## src/rtl/display_pkg.sv

```systemverilog
// Shared constants, glyph table and state encoding for the
// signed BCD seven-segment display driver.
package display_pkg;

   localparam logic [6:0] SEG_BLANK = 7'h7F;
   localparam logic [6:0] SEG_DASH  = 7'h3F;

   // Active-low {g,f,e,d,c,b,a}; index 15 first down to index 0
   localparam logic [15:0][6:0] SEG_DIGIT = {
      7'h0E, 7'h06, 7'h21, 7'h46, 7'h03, 7'h08, 7'h10, 7'h00,
      7'h78, 7'h02, 7'h12, 7'h19, 7'h30, 7'h24, 7'h79, 7'h40
   };

   typedef enum logic [1:0] {
      ST_IDLE,
      ST_LOAD,
      ST_SHIFT,
      ST_STORE
   } state_t;

   // ceil(width*log10(2) + 1); width*log10(2) is never an integer
   function automatic int bcd_digits(input int width);
      return (width * 30103) / 100000 + 2;
   endfunction

endpackage

```

## src/rtl/seg7_glyph.sv

```systemverilog
// Nibble to active-low seven-segment glyph, with dash and
// blank overrides (dash wins).
module seg7_glyph
   import display_pkg::*;
(
   input  logic [3:0] nibble,
   input  logic       blank,
   input  logic       dash,
   output logic [6:0] seg
);

   always_comb begin
      seg = SEG_DIGIT[nibble];
      if (blank) seg = SEG_BLANK;
      if (dash)  seg = SEG_DASH;
   end

endmodule

```

## src/rtl/signed_bcd_display.sv

```systemverilog
// Multi-channel signed/hex value to seven-segment driver using one
// shared iterative double-dabble engine, refreshed per tick.
module signed_bcd_display
   import display_pkg::*;
#(
   parameter int NUM_CH     = 2,
   parameter int VAL_WIDTH  = 12,
   parameter int NUM_DIGITS = 3
) (
   input  logic                               i_clk,
   input  logic                               i_rst,
   input  logic                               i_tick,
   input  logic [NUM_CH*VAL_WIDTH-1:0]        i_value,
   input  logic [NUM_CH-1:0]                  i_hex,
   output logic [NUM_CH*(NUM_DIGITS+1)*7-1:0] o_seg,
   output logic                               o_busy,
   output logic                               o_done
);

   localparam int CH_SEG = (NUM_DIGITS + 1) * 7;
   localparam int BCD_N  = bcd_digits(VAL_WIDTH);
   localparam int BCD_W  = 4 * BCD_N;
   localparam int PAD_W  = 4 * NUM_DIGITS;
   localparam int CH_W   = (NUM_CH > 1) ? $clog2(NUM_CH) : 1;
   localparam int CNT_W  = $clog2(VAL_WIDTH + 1);

   state_t state, state_nx;

   logic [CH_W-1:0]          ch_idx;
   logic [CNT_W-1:0]         bit_cnt;
   logic                     pending;
   logic [VAL_WIDTH-1:0]     val_q, mag_q, in_val;
   logic                     neg_q, hex_q;
   logic [BCD_W-1:0]         bcd_q, bcd_adj;
   logic [NUM_CH*CH_SEG-1:0] seg_q;

   logic go, last_ch;
   logic start_en, load_en, shift_en, store_en;

   assign go      = i_tick | pending;
   assign last_ch = ch_idx == CH_W'(NUM_CH - 1);
   assign in_val  = i_value[ch_idx*VAL_WIDTH +: VAL_WIDTH];
   assign o_seg   = seg_q;

   always_ff @(posedge i_clk) begin
      if (i_rst) state <= ST_IDLE;
      else       state <= state_nx;
   end

   always_comb begin
      state_nx = state;
      unique case (state)
         ST_IDLE:  if (go) state_nx = ST_LOAD;
         ST_LOAD:  state_nx = ST_SHIFT;
         ST_SHIFT: if (bit_cnt == CNT_W'(1)) state_nx = ST_STORE;
         ST_STORE: state_nx = last_ch ? ST_IDLE : ST_LOAD;
         default:  state_nx = ST_IDLE;
      endcase
   end

   always_comb begin
      start_en = 1'b0;
      load_en  = 1'b0;
      shift_en = 1'b0;
      store_en = 1'b0;
      unique case (state)
         ST_IDLE:  start_en = go;
         ST_LOAD:  load_en  = 1'b1;
         ST_SHIFT: shift_en = 1'b1;
         ST_STORE: store_en = 1'b1;
         default:  ;
      endcase
   end

   // Add-3 correction applied before each left shift
   always_comb begin
      bcd_adj = bcd_q;
      for (int i = 0; i < BCD_N; i++) begin
         if (bcd_q[4*i +: 4] >= 4'd5)
            bcd_adj[4*i +: 4] = bcd_q[4*i +: 4] + 4'd3;
      end
   end

   logic [BCD_W+PAD_W-1:0]     bcd_ext;
   logic [VAL_WIDTH+PAD_W-1:0] val_ext;
   logic                       ovf, sign_dash;
   logic [3:0]                 nib [NUM_DIGITS];
   logic [NUM_DIGITS-1:0]      zero_top, blank_d, dash_d;
   logic [CH_SEG-1:0]          glyphs;

   assign bcd_ext   = {{PAD_W{1'b0}}, bcd_q};
   assign val_ext   = {{PAD_W{1'b0}}, val_q};
   assign ovf       = |bcd_ext[BCD_W+PAD_W-1:PAD_W];
   assign sign_dash = ~hex_q & neg_q & (|bcd_q);

   always_comb begin
      logic above;
      above = 1'b1;
      for (int d = NUM_DIGITS - 1; d >= 0; d--) begin
         nib[d]      = hex_q ? val_ext[4*d +: 4] : bcd_ext[4*d +: 4];
         above       = above & (bcd_ext[4*d +: 4] == 4'd0);
         zero_top[d] = above;
         blank_d[d]  = ~hex_q & ~ovf & (d != 0) & above;
         dash_d[d]   = ~hex_q & ovf;
      end
   end

   for (genvar g = 0; g < NUM_DIGITS; g++) begin : g_digit
      seg7_glyph u_glyph (
         .nibble (nib[g]),
         .blank  (blank_d[g]),
         .dash   (dash_d[g]),
         .seg    (glyphs[g*7 +: 7])
      );
   end

   seg7_glyph u_sign (
      .nibble (4'd0),
      .blank  (1'b1),
      .dash   (sign_dash),
      .seg    (glyphs[NUM_DIGITS*7 +: 7])
   );

   always_ff @(posedge i_clk) begin
      if (i_rst) begin
         seg_q   <= '1;
         o_busy  <= 1'b0;
         o_done  <= 1'b0;
         pending <= 1'b0;
         ch_idx  <= '0;
         bit_cnt <= '0;
         val_q   <= '0;
         mag_q   <= '0;
         neg_q   <= 1'b0;
         hex_q   <= 1'b0;
         bcd_q   <= '0;
      end else begin
         o_done <= 1'b0;
         if (i_tick && o_busy) pending <= 1'b1;
         if (start_en) begin
            o_busy  <= 1'b1;
            ch_idx  <= '0;
            pending <= 1'b0;
         end
         if (load_en) begin
            val_q   <= in_val;
            neg_q   <= in_val[VAL_WIDTH-1];
            mag_q   <= in_val[VAL_WIDTH-1] ? (~in_val + VAL_WIDTH'(1)) : in_val;
            hex_q   <= i_hex[ch_idx];
            bcd_q   <= '0;
            bit_cnt <= CNT_W'(VAL_WIDTH);
         end
         if (shift_en) begin
            bcd_q   <= {bcd_adj[BCD_W-2:0], mag_q[VAL_WIDTH-1]};
            mag_q   <= mag_q << 1;
            bit_cnt <= bit_cnt - CNT_W'(1);
         end
         if (store_en) begin
            seg_q[ch_idx*CH_SEG +: CH_SEG] <= glyphs;
            if (last_ch) begin
               ch_idx <= '0;
               o_busy <= 1'b0;
               o_done <= 1'b1;
            end else begin
               ch_idx <= ch_idx + CH_W'(1);
            end
         end
      end
   end

endmodule

```

## config.mk

```make
export PLATFORM = ihp-sg13g2
export DESIGN_NAME = signed_bcd_display
export DESIGN_NICKNAME = d
export VERILOG_FILES = /design/src/rtl/display_pkg.sv /design/src/rtl/seg7_glyph.sv /design/src/rtl/signed_bcd_display.sv
export SDC_FILE = /design/constraint.sdc
export NUM_CORES = 1
export LEC_CHECK = 0
export ABC_CLOCK_PERIOD_IN_PS = 1150
export BUFFER_PORTS_ARGS = -buffer_cell sg13g2_buf_2
export CORE_ASPECT_RATIO = 0.8
export CORE_MARGIN = 35
export CORE_UTILIZATION = 30
export DETAILED_ROUTE_END_ITERATION = 10
export MAX_ROUTING_LAYER = Metal4
export PLACE_DENSITY = 0.54
export SLEW_MARGIN = 10
export SYNTH_ARGS = -nofsm -noshare
export SYNTH_HDL_FRONTEND = slang
export SYNTH_SLANG_ARGS = --single-unit
```

## constraint.sdc

```tcl
create_clock -name i_clk -period 1.15 [get_ports i_clk]
set_input_delay 0.1725 -clock i_clk [delete_from_list [all_inputs] [get_ports i_clk]]
set_output_delay 0.1725 -clock i_clk [all_outputs]
set_load 0.02 [all_outputs]
```

## Word level (Yosys, flattened, before mapping)

Memory sizes are Yosys's and may differ from the RTL's.
Index checks and enable logic that the tools add are counted.

| word-level totals | value |
|---|---|
| register bits after elaboration | 112 |
| bits in read-only memories | 336 |
| input port bits | 29 |
| output and inout port bits | 58 |
| logic and storage cells | 111 |
| memories | 3 |

Memories:

| memory | words | bits a word | read ports | clocked after Yosys merged registers in | wr ports | RTL line | RTL |
|---|---|---|---|---|---|---|---|
| (no name shown) | 16 | 7 | 1 | 0 | 0 | seg7_glyph.sv:13 | `seg = SEG_DIGIT[nibble];` |
| (no name shown) | 16 | 7 | 1 | 0 | 0 | seg7_glyph.sv:13 |  |
| (no name shown) | 16 | 7 | 1 | 0 | 0 | seg7_glyph.sv:13 |  |

| cells by class | value |
|---|---|
| $add $sub $neg | 9 |
| multipliers | 2 |
| $lt $le $gt $ge | 9 |
| equality and inequality tests | 6 |
| shifts and indexed selects | 3 |
| multiplexer cells | 42 |
| bitwise operators | 12 |
| reduce and logical (&&, ||, !) cells | 12 |

Operator list:

| kind | count |
|---|---|
| $mux 7 | 9 |
| $bwmux 56 | 1 |
| $shift 28x34->56 const A | 1 |
| $shiftx 28x34->56 | 1 |
| $mux 20 | 2 |
| $mux 12 | 3 |
| $mux 4 | 9 |
| $neg 6->34 | 1 |
| $shiftx 24x6->12 | 1 |
| $ge 4x3->1 const B | 5 |
| $reduce_or 20->1 | 1 |
| $add 4x2->4 const B | 4 |
| $lt 4x5->1 const B | 3 |
| $mux 1 | 14 |
| $add 12x1->12 const B | 1 |
| $not 12->12 | 1 |
| $logic_not 4->1 | 2 |
| $pmux 2 s4 | 1 |
| $reduce_or 8->1 | 1 |
| $and 1x1->1 | 7 |
| $reduce_or 2->1 | 3 |
| $eq 2x2->1 const B | 2 |
| $eq 4x1->1 const B | 1 |
| $mul 1x3->4 const B | 1 |
| 15 further kinds | 20 |

## Longest topological paths before layout

Gate-level depths: netlist of run 1.

| logic depth | value |
|---|---|
| word-level depth | 8 |
| depth in mapped cells | 8 |
| depth with buffers taken out | 5 |

## By module

From an unflattened synthesis of run 1, not the netlist that was laid out.

| second synthesis, totals | value |
|---|---|
| cells, all modules | 897 |
| area total of the unflattened synthesis | 12820.3 sq um |

Modules (own cells, without submodules):

| module | times used | cells an instance | area an instance (sq um) | sequential area each (sq um) |
|---|---|---|---|---|
| signed_bcd_display | 1 | 727 | 10971.8 | 5437.8 |
| seg7_glyph at g_digit[1].u_glyph ... | 2 | 40 | 419.0 | 0.0 |
| seg7_glyph at g_digit[2].u_glyph | 1 | 44 | 513.4 | 0.0 |
| seg7_glyph at g_digit[0].u_glyph | 1 | 46 | 497.1 | 0.0 |

## Least setup slack after synthesis of run 1

No wires, ideal clock.

| timing | value |
|---|---|
| path kind | flip-flop to flip-flop |
| start | register ch_idx |
| end | register mag_q[7] |
| library setup time | 139 ps |
| arrival time | 1040 ps |
| required time | 1011 ps |
| setup slack | -29 ps |
| cell stages (with the launch flop) | 7 |
| path buffers | 1 |
| clock period less this slack | 1179 ps |
| path through | dfrbpq_1 buf_16 nor2b_1 a21oi_2 nor4_1 mux2_1 nor4_1 |

| between the ends | value |
|---|---|
| longest elaborated chain between the ends | 7 |

RTL lines:

| item | RTL line | RTL |
|---|---|---|
| start, declared | signed_bcd_display.sv:29 | `logic [CH_W-1:0] ch_idx;` |
| start signal, assigned | signed_bcd_display.sv:165 | `ch_idx <= ch_idx + CH_W'(1);` |
| $mul 1x2->3 * | signed_bcd_display.sv:42 | `assign in_val = i_value[ch_idx*VAL_WIDTH +: VAL_WIDTH];` |
| $shiftx 24x6->12 * | signed_bcd_display.sv:42 |  |
| $not 12->12 | signed_bcd_display.sv:148 | `mag_q <= in_val[VAL_WIDTH-1] ? (~in_val + VAL_WIDTH'(1)) : in_val;` |
| $add 12x1->12 | signed_bcd_display.sv:148 |  |
| $mux 12 * | signed_bcd_display.sv:148 |  |
| $mux 12 * | signed_bcd_display.sv:145 | `if (load_en) begin` |
| $mux 12 * | signed_bcd_display.sv:153 | `if (shift_en) begin` |
| end signal, assigned | signed_bcd_display.sv:148 |  |
| end signal, assigned | signed_bcd_display.sv:155 | `mag_q <= mag_q << 1;` |
| end, declared | signed_bcd_display.sv:32 | `logic [VAL_WIDTH-1:0] val_q, mag_q, in_val;` |

Every way passes the cells marked *; elsewhere a longest branch is shown, timed or not. The select of a mux whose other input is x is not followed.
A chain may end at the register's enable or synchronous reset.

## Worst setup path in the final report of run 1

| timing | value |
|---|---|
| start | register hex_q |
| end | register seg_q[5], in the netlist o_seg[5] |

| between the ends | value |
|---|---|
| longest elaborated chain between the ends | 7 |
| elaborated cells between the ends (all ways) | 24 |
| classes of those cells | 1 x shift; 13 x mux; 7 x bitwise; 3 x memory |

RTL lines:

| item | RTL line | RTL |
|---|---|---|
| start, declared | signed_bcd_display.sv:33 | `logic neg_q, hex_q;` |
| start signal, assigned | signed_bcd_display.sv:149 | `hex_q <= i_hex[ch_idx];` |
| $mux 4 or $not 1->1 (tied branches) | - |  |
| $mem_v2 16x7 or $and 1x1->1 (tied branches) | - |  |
| $mux 7 (not written as such) or $and 1x1->1 (tied branches) | seg7_glyph.sv:13, signed_bcd_display.sv:103 |  |
| $mux 7 | seg7_glyph.sv:14 | `if (blank) seg = SEG_BLANK;` |
| $mux 7 | seg7_glyph.sv:15 | `if (dash) seg = SEG_DASH;` |
| $shiftx 28x34->56 * | signed_bcd_display.sv:159 | `seg_q[ch_idx*CH_SEG +: CH_SEG] <= glyphs;` |
| $bwmux 56 * | signed_bcd_display.sv:159 |  |
| end signal, assigned by index | signed_bcd_display.sv:159 |  |
| end, declared | signed_bcd_display.sv:35 | `logic [NUM_CH*CH_SEG-1:0] seg_q;` |

Marked as above.

==> impl_results.md, run 1 <==
- Worst R2R Path Depth: 7
- Layout Cells excl Fill: 1,091
- Total CTS buffers: 17
- Crit-path slowest cell: a221oi_1
- Placer Congestion: roughly 0.67
- Status: finished with violations
- DRT Wirelength: between 20,000 and 30,000 µm
- Simple-gate share of the synthesized area: 20.8%
- Rows: 45
- First-pass GRT wire length: just over 40,000 µm
- Post-DRT Antenna Nets: 0
- DR pass1 iterations: 4
- Setup crit end kind: register
- Initial Util: 30.8%
- Clock sink total: between 100 and 150
- GRT overflow: 0
- Most frequent cells after synthesis: 101 x dfrbpq_1, 73 x a22oi_1, 65 x nor2_1
- Pwr per Cell Area: 632 nW/µm²
- CTS root buf: buf_8
- Die Y-Extent: 245 µm
- Leading post-synthesis cells by cell area: dfrbpq_1 43%, a22oi_1 6.9%, mux2_1 5.4%
- Final-stage net count: 1,111
- Total power: 9.33 mW
- Max IR drop VDD: ~6.8 mV
- Placed insts: 1,047
- Worst path max stage delay: 0.21 ns
- Multiplexer area fraction after synthesis: 5.58%
- Min-delay worst type: primary input to register
- Ant diodes: 0
- Critical Path RT: ~1.3 ns
- WL Metal2: 12,700 µm
- WHS: just over 0.08 ns
- Max-fanout violation count: 1
- Setup Skew: approximately 0.0047 ns
- Startpoint types: register
- Via count of the first global-routing pass: 6,288
- Failing checks: fanout limit, setup timing
- YS warnings: 1
- First DRT Iteration DRCs: 240
- Period utilization: 102%
- Achievable Freq: between 800 and 900 MHz
- Tapcell count: 0
- Post-synthesis cell count: 774
- Antenna violations before repair: 0
- Final Max Slew Viols: 0
- Tmin final: 1.18 ns
- Metal3 wire len: 13,100 µm
- Crit path kind: register to register
- # IOs: 87
- Worst-skew pair later-pin latency: 0.30 ns
- Remaining DRCs: 0
- Metal4 wire length: 304 µm
- Prevailing post-synth register cell: dfrbpq_1
- Most common cell in the netlist: dfrbpq_1
- Post-synthesis xor/xnor area fraction: 1.53%
- Cell family with most CP delay: compound AO/OA/AOI/OAI gates
- Avg Inst Size Synth: 14.8 µm²
- Final hold violation count: 0
- CP arrival: ~1.3 ns
- CTS tree: done
- Synth-to-Final Area Change: 29.3%
- Largest net degree at the start of global routing: 17
- Worst slew pin tran: 0.226 ns
- Largest family of logic cells by synthesized area: simple AND/OR/NAND/NOR gates
- Via density: 5.54
- Core area: 37,100 µm²
- Buffers on Ports: 86
- Share of the synthesized area in the top cell type: roughly 43%
- Worst slew margin: 91.0%
- Hold depth: 3
- Vias: 6,041
- DR WL/cell: 24.0 µm
- CTS Buffer Depth: 2
- Die area: around 70,000 µm²
- Htree depth: 4
- HPWL Detailed: approximately 21,000 µm
- Crit-path cells: buf_8 -> mux2_1 -> buf_4 -> nor2b_2 -> o21ai_1 -> a221oi_1 -> a22oi_1
- Setup_tns: -0.0584 ns
- Die Wd: 288 µm
- GRT Total Usage: 6.75%
- Fillcell total: approximately 2,400
- Compound-Gate Fraction of Synth Area: 18.4%
- Setup violators final: 4
- Yosys reg bits: 101
- RSZ-0062 raised after global routing: yes
- Synth cell types: 39
- Clock transition at path regs: approximately 0.030 ns
- CP Max Fanout: 8
- Register area share after synthesis: approximately 43%
- MaxCap Viol Count: 0
- Yosys top cell by area: dfrbpq_1
- Worst path depth: 7
- Share of layout cells above drive strength 1: 20.0%
- Post-Synthesis Cell Area: 11,400 µm²
- Setup WS post-layout: -0.0250 ns
- CP bufs+invs: 2
- Leakage power: roughly 1500 nW
==> repair_timing <==
action	in CTS	in global routing
setup endpoints to repair	39	71
pin swaps	8	32
setup buffers	3	13
gates resized for setup	14	51
gates cloned	0	0
hold buffers	0	0
==> path summary, 6_finish.rpt <==
kind	from	to	slack, ns
worst min register to register	o_seg[47]$_SDFFE_PP1P_	o_seg[47]$_SDFFE_PP1P_	0.29
worst min-delay path	i_tick	pending$_SDFFE_PP0P_	0.08
worst max-delay path	hex_q$_SDFFE_PP0P_	o_seg[5]$_SDFFE_PP1P_	-0.03
worst max register to register	hex_q$_SDFFE_PP0P_	o_seg[5]$_SDFFE_PP1P_	-0.03
==> layout by cell type, fill, tap and decap left out, drive strengths merged, types with 2 or more instances in the layout <==
cell / synthesis / routed
a21o: 7 / 7
a21oi: 61 / 61
a221oi: 6 / 6
a22oi: 73 / 73
and2: 26 / 26
and3: 6 / 6
buf: 82 / 288
dfrbpq: 101 / 101
inv: 62 / 73
mux2: 35 / 35
nand2: 49 / 49
nand2b: 18 / 18
nand3: 30 / 30
nand3b: 5 / 5
nand4: 4 / 4
nor2: 70 / 70
nor2b: 19 / 19
nor3: 30 / 30
nor4: 7 / 7
o21ai: 63 / 63
or2: 4 / 4
or3: 2 / 2
tiehi: 1 / 101
xnor2: 3 / 3
xor2: 9 / 9
==> cells by family after synthesis <==
group / Yosys count
flip-flops: 101
AO/OA/AOI/OAI: 210
multiplexers: 35
AND/OR/NAND/NOR: 271
buffers and inverters: 144
XOR/XNOR: 12
other: 1
==> stage by stage <==
step | setup slack [ns] | utilization [%] | instance area (µm²)
6_report | -0.0250 | 39.8 | 14800
5_1_grt | -0.0971 | 39.8 | 14800
4_1_cts | 0.000407 | 38.8 | 14400
3_5_place_dp | -0.0711 | 36.4 | 13500
3_3_place_gp | -0.0616 | 36.4 | 13500
2_1_floorplan | 0.0391 | - | 12200
==> report_power, final <==
group          total, mW  switching (mW)  internal [mW]
sequential          4.82          0.0810           4.74
clock               3.19            1.08           2.11
combinational       1.32           0.744          0.573
==> layout make-up <==
class	count	area (µm²)	share of cell area, %
multi-input combinational	528	5470	37.1
sequential	101	4950	33.6
timing repair buffer	271	2460	16.6
clock buffer	17	749	5.08
tie	101	733	4.96
inverter	62	339	2.30
clock inverter	11	59.9	0.406
==> flip-flops by register name (all words and copies together) (netlist names) <==
register  cells
val_q        12
o_seg        46
o_busy        1
bcd_q        20
bit_cnt       4
state         2
mag_q        12
pending       1
hex_q         1
o_done        1
ch_idx        1
==> per-layer routing <==
layer	track usage (%)	part of all wire, %	vias up
Metal1	-	-	3259
Metal2	10.7	49	2713
Metal3	8.95	50	69
Metal4	0	1.2	0
Metal5	-	0	-
==> tightest hold or removal path, cell delays in order <==
cell and delay [ns]:
buf_2 0.07, a21oi_1 0.08, nor3_1 0.04
Power figures use the tool's default switching activity.
==> run 2: changes to the inputs <==
HOLD_SLACK_MARGIN = 0.05   (was default)
PLACE_DENSITY = 0.53   (was 0.54)
SYNTH_HIERARCHICAL = 1   (was default)
==> impl_results.md, run 2 <==
- Buffers on Ports: 86 (unchanged)
- Clock sink total: 111 (+9.9%)
- Most frequent cells after synthesis: 111 x dfrbpq_1, 106 x nand2_1, 82 x inv_1
- Max IR drop VDD: 10.9 mV (+61%)
- Setup Skew: 0.00752 ns (+0.00279 ns)
- CTS Buffer Depth: 2 (unchanged)
- HPWL Detailed: 24,200 µm (+14%)
- Register area share after synthesis: 42.4% (-0.92 points)
- Most common cell in the netlist: dfrbpq_1
- MaxCap Viol Count: 0 (unchanged)
- WL Metal2: 14,500 µm (+14%)
- Achievable Freq: 784 MHz (-7.8%)
- Worst slew margin: 91.3% (+0.34 points)
- Pwr per Cell Area: 590 nW/µm² (-6.6%)
- Placer Congestion: 0.668 (about the same)
- # IOs: 87 (unchanged)
- Via density: 5.23 (-5.5%)
- DR WL/cell: 23.1 µm (-3.6%)
- Yosys top cell by area: dfrbpq_1
- Via count of the first global-routing pass: 7,300 (+16%)
- Startpoint types: register
- Final Max Slew Viols: 0 (unchanged)
- Most common cell after layout, fill and taps aside: buf_1
- Remaining DRCs: 0 (unchanged)
- Die area: 76,800 µm² (+9.0%)
- Layout Cells excl Fill: 1,316 (+21%)
- DRT Wirelength: 30,400 µm (+16%)
- RSZ-0062 raised after global routing: yes
- Metal3 wire len: 15,700 µm (+20%)
- Largest net degree at the start of global routing: 17 (unchanged)
- Leakage power: 1630 nW (+11%)
- Post-DRT Antenna Nets: 0 (unchanged)
- Worst slack at placement: -0.229 ns (-0.157 ns)
- CP Max Fanout: 5 (-3)
- CTS tree: done
- Post-synthesis cell count: 897 (+16%)
- Max reg flops: 56 (+22%)
- DR pass1 iterations: 4 (unchanged)
- Post-Synthesis Cell Area: 12,800 µm² (+12%)
- Period utilization: 111% (+8.7 points)
- CP arrival: 1.45 ns (+0.11 ns)
- Status: finished with violations
- Antenna violations before repair: 0 (unchanged)
- Crit path kind: register to register
- Setup WS post-layout: -0.125 ns (-0.0998 ns)
- GRT overflow: 0 (unchanged)
- Share of the synthesized area in the top cell type: 42.4% (-0.92 points)
- Worst-skew pair later-pin latency: 0.31 ns (about the same)
- Tapcell count: 0 (unchanged)
- Setup crit end kind: register
- Final Util: 41.7% (+1.8 points)
- Final-stage net count: 1,346 (+21%)
- Leading cell types in the layout, fill and taps excluded: 162 x buf_1, 126 x buf_2, 114 x tiehi
- Share of layout cells above drive strength 1: 21.7% (+1.7 points)
- Total CTS buffers: 17 (unchanged)
- YS warnings: 7 (+6)
- Avg Inst Size Synth: 14.3 µm² (-3.1%)
- Prevailing post-synth register cell: dfrbpq_1
- Htree depth: 4 (unchanged)
- Tmin final: 1.27 ns (+0.0998 ns)
- Synth cell types: 39 (unchanged)
- Worst slew pin tran: 0.218 ns (-0.00847 ns)
- Initial Util: 30.6% (-0.20 points)
- Yosys reg bits: 111 (+9.9%)
- Clock transition at path regs: 0.03 ns (about the same)
- Metal4 wire length: 217 µm (-29%)
- Rows: 48 (+6.7%)
- Synth-to-Final Area Change: 36.1%
- First-pass GRT wire length: 47,100 µm (+17%)
- First DRT Iteration DRCs: 240 (unchanged)
- Die Y-Extent: 255 µm (+4.3%)
- Final hold violation count: 0 (unchanged)
- Setup violators final: 44 (+40)
- Failing checks: fanout limit, setup timing
- CTS root buf: buf_8
- Min-delay worst type: primary input to register
- Critical Path RT: 1.33 ns (+0.02 ns)
- Core area: 41,900 µm² (+13%)
- Die Wd: 301 µm (+4.5%)
- Max-fanout violation count: 1 (unchanged)
- Vias: 6,885 (+14%)
- Ant diodes: 0 (unchanged)
- GRT Total Usage: 7.16% (+0.41 points)
- Leading post-synthesis cells by cell area: dfrbpq_1 42%, nand2_1 6.0%, o21ai_1 5.7%
- Placed insts: 1,267 (+21%)
[run 2: changes by cell type after synthesis, moves of 5 or more]
cell	delta
buf_8	+7
buf_4	-6
o21ai_1	+18
nor2_1	+14
nand3_1	+26
a22oi_1	-19
nor2b_1	+6
dfrbpq_1	+10
nand2_1	+57
buf_2	-11
nor2_2	-5
inv_1	+20
[run 2: worst paths after layout]
kind              cells past startpoint                     end              startpoint  slack, ns
setup reg to reg                     10  o_seg[10]$_SDFFE_PP1P_  bcd_q[17]$_SDFFE_PP0P_      -0.12
setup / recovery                     10  o_seg[10]$_SDFFE_PP1P_  bcd_q[17]$_SDFFE_PP0P_      -0.12
hold reg to reg                       2    pending$_SDFFE_PP0P_    pending$_SDFFE_PP0P_       0.29
hold / removal                        4     ch_idx$_SDFFE_PP0P_                   i_rst       0.17
[run 2: final cells by class]
cell class | count | area (µm²)
fillers | 2641 | 24400
multi-input cells | 629 | 6360
flip-flops and latches | 111 | 5440
repair buffers | 334 | 3410
tie cells | 141 | 1020
clock buffers | 17 | 749
inverters | 83 | 464
clock inverters | 1 | 5.44
[run 2: through the flow]
step | area [µm²] | hold slack [ns] | setup TNS, ns | total power, mW
floorplan | 13900 | 0.265 | -1.12 | 6.36
CTS | 17000 | 0.147 | -2.73 | 10.3
finish | 17500 | 0.170 | -2.63 | 10.3
detailed placement | 15900 | 0.283 | -5.03 | 6.93
global placement | 15900 | 0.281 | -2.93 | 6.91
global route | 17500 | 0.181 | -7.29 | 10.7
[run 2: worst max-delay path, cell delays in order, from the launching register on]
cell      delay (ns)
dfrbpq_2        0.19
nor2_2          0.07
nand4_1         0.12
buf_4           0.11
nor3_2          0.09
and3_1          0.15
or2_2           0.12
nor2_2          0.04
a22oi_1         0.12
nand2_1         0.09
nand3_1         0.06
[run 2: metal layers]
| metal | vias up | share of wire (%) | GRT usage (%) |
|---|---|---|---|
| Metal5 | - | 0 | - |
| Metal4 | 0 | 0.71 | 0 |
| Metal3 | 60 | 52 | 9.88 |
| Metal2 | 3018 | 48 | 11.0 |
| Metal1 | 3807 | - | - |
[run 2: kinds of logic after synthesis]
family / Yosys count / share of synthesized area (%)
simple gates: 372 / 25.0
compound gates: 216 / 16.8
buf+inv: 155 / 10.1
flops: 111 / 42.4
mux: 34 / 4.81
xor+xnor: 7 / 0.793
other cells: 2 / 0.113
[run 2: power by group]
part / total, mW / switching, mW / internal, mW
Combinational: 1.84 / 1.02 / 0.820
Sequential: 5.25 / 0.0741 / 5.17
Clock: 3.21 / 1.12 / 2.09
Total: 10.3 / 2.22 / 8.08
[run 2: repair_timing]
action                                  in CTS  in global routing
endpoints found under the setup margin      71                 63
resized for setup                           56                 57
endpoints found under the hold margin        1                  0
pin swaps                                   34                 52
setup buffers                               13                 25
hold buffers                                 1                  0
==> run 3: changes to the inputs <==
RECOVER_POWER = 100   (was default)
==> impl_results.md, run 3 (synthesis gave the netlist of run 2 again) <==
- Min-delay worst type: primary input to register
- Core area: 41,900 µm² (unchanged)
- Final hold violation count: 0 (unchanged)
- Final Max Slew Viols: 0 (unchanged)
- Placed cell area: 15,900 µm² (unchanged)
- Remaining DRCs: 0 (unchanged)
- MaxCap Viol Count: 0 (unchanged)
- Total CTS buffers: 17 (unchanged)
- Post-DRT Antenna Nets: 0 (unchanged)
- Pwr per Cell Area: 594 nW/µm² (+0.74%)
- First DRT Iteration DRCs: 225 (-6.3%)
- Worst slew margin: 91.3% (about the same)
- Setup crit end kind: register
- RSZ-0062 raised after global routing: yes
- Setup violators final: 58 (+32%)
- Buffers on Ports: 86 (unchanged)
- Initial Util: 30.6% (unchanged)
- Setup Skew: 0.00743 ns (-0.0000908 ns)
- CP arrival: 1.44 ns (about the same)
- DR WL/cell: 23.1 µm (-0.12%)
- Final-stage net count: 1,346 (unchanged)
- Synth-to-Final Area Change: 34.8%
- Htree depth: 4 (unchanged)
- Antenna violations before repair: 0 (unchanged)
- Period utilization: 112% (+0.93 points)
- Share of layout cells above drive strength 1: 16.8% (-4.9 points)
- Crit path kind: register to register
- Max reg flops: 56 (unchanged)
- DRT Wirelength: 30,400 µm (-0.12%)
- GRT Total Usage: 7.16% (unchanged)
- Fillcell total: 2,674 (+1.2%)
- Worst path max stage delay: 0.24 ns (+0.05 ns)
- Failing checks: fanout limit, setup timing
- DR pass1 iterations: 4 (unchanged)
- Status: finished with violations
- Via count of the first global-routing pass: 7,300 (unchanged)
- Worst slew pin tran: 0.218 ns (+0.000397 ns)
- WHS: 0.164 ns (-0.00568 ns)
- Worst slack at placement: -0.229 ns (unchanged)
- Worst-skew pair later-pin latency: 0.31 ns (about the same)
- HPWL Detailed: 24,200 µm (unchanged)
- Total power: 10.3 mW (-0.27%)
- Setup WS post-layout: -0.136 ns (-0.0107 ns)
- Rows: 48 (unchanged)
- Max IR drop VDD: 10.9 mV (about the same)
- Tmin final: 1.29 ns (+0.0107 ns)
- Final Util: 41.2% (-0.42 points)
- Startpoint types: register
- Setup_tns: -3.32 ns (-0.688 ns)
- Die Wd: 301 µm (unchanged)
- Placed insts: 1,267 (unchanged)
- # IOs: 87 (unchanged)
- Die Y-Extent: 255 µm (unchanged)
- Vias: 6,871 (-0.20%)
- Layout Cells excl Fill: 1,316 (unchanged)
- Placer Congestion: 0.668 (unchanged)
- Achievable Freq: 778 MHz (-0.83%)
- Post-route cell area: 17,300 µm² (-1.0%)
- Crit-path cells: buf_2 -> buf_16 -> buf_16 -> nor2b_2 -> a21oi_2 -> and4_1 -> buf_1 -> a21oi_2 -> nor4_2
- CTS Buffer Depth: 2 (unchanged)
- Most common cell after layout, fill and taps aside: buf_1
- CTS tree: done
- Via density: 5.22 (-0.20%)
- CP Max Fanout: 8 (+3)
- Clock transition at path regs: 0.03 ns (about the same)
- Tapcell count: 0 (unchanged)
- Crit-path slowest cell: dfrbpq_1
- Leading cell types in the layout, fill and taps excluded: 225 x buf_1, 114 x tiehi, 109 x dfrbpq_1
- First-pass GRT wire length: 47,100 µm (unchanged)
- Critical Path RT: 1.31 ns (-0.02 ns)
- Max-fanout violation count: 1 (unchanged)
- Ant diodes: 0 (unchanged)
- GRT overflow: 0 (unchanged)
- Clock sink total: 111 (unchanged)
- Die area: 76,800 µm² (unchanged)
- Leakage power: 1630 nW (+0.10%)
- CTS root buf: buf_8
- Largest net degree at the start of global routing: 17 (unchanged)
run 3: area by class of cell:
class / count / area, µm² / share of cell area, %
clock buffers: 17 / 749 / 4.34
clock inverters: 1 / 5.44 / 0.0315
inverters: 83 / 464 / 2.69
multi-input cells: 629 / 6360 / 36.8
flip-flops and latches: 111 / 5440 / 31.5
tie cells: 141 / 1020 / 5.92
repair buffers: 334 / 3240 / 18.7
run 3: metal layers:
layer	wire length, µm	track usage (%)	part of all wire, %	vias up
Metal1	-	-	-	3809
Metal2	14500	11.0	48	3002
Metal3	15700	9.88	52	60
Metal4	213	0	0.70	0
Metal5	0	-	0	-
run 3: what timing repair did:
item,CTS,global route
setup buffers,13,25
endpoints found under the setup margin,71,63
pin swaps,34,52
gates resized for setup,56,57
hold buffers,1,0
hold endpoints to repair,1,0
run 3: path summary, 6_finish.rpt:
| check | depth (start not counted) | to | start | slack, ns |
|---|---|---|---|---|
| setup / recovery | 9 | mag_q[9]$_SDFFE_PP0P_ | ch_idx$_SDFFE_PP0P_ | -0.14 |
| setup reg to reg | 9 | mag_q[9]$_SDFFE_PP0P_ | ch_idx$_SDFFE_PP0P_ | -0.14 |
| hold / removal | 4 | ch_idx$_SDFFE_PP0P_ | i_rst | 0.16 |
| hold reg to reg | 2 | pending$_SDFFE_PP0P_ | pending$_SDFFE_PP0P_ | 0.29 |
run 3: power by group:
part	switching (mW)	internal, mW
sequential	0.0729	5.17
clock	1.12	2.09
combinational	1.02	0.797
run 3: critical path, delay by kind of cell (launching register included):
| family | cells | cell delay, ns |
|---|---|---|
| buf+inv | 4 | 0.41 |
| flops | 1 | 0.24 |
| compound gates | 2 | 0.15 |
| simple gates | 3 | 0.35 |
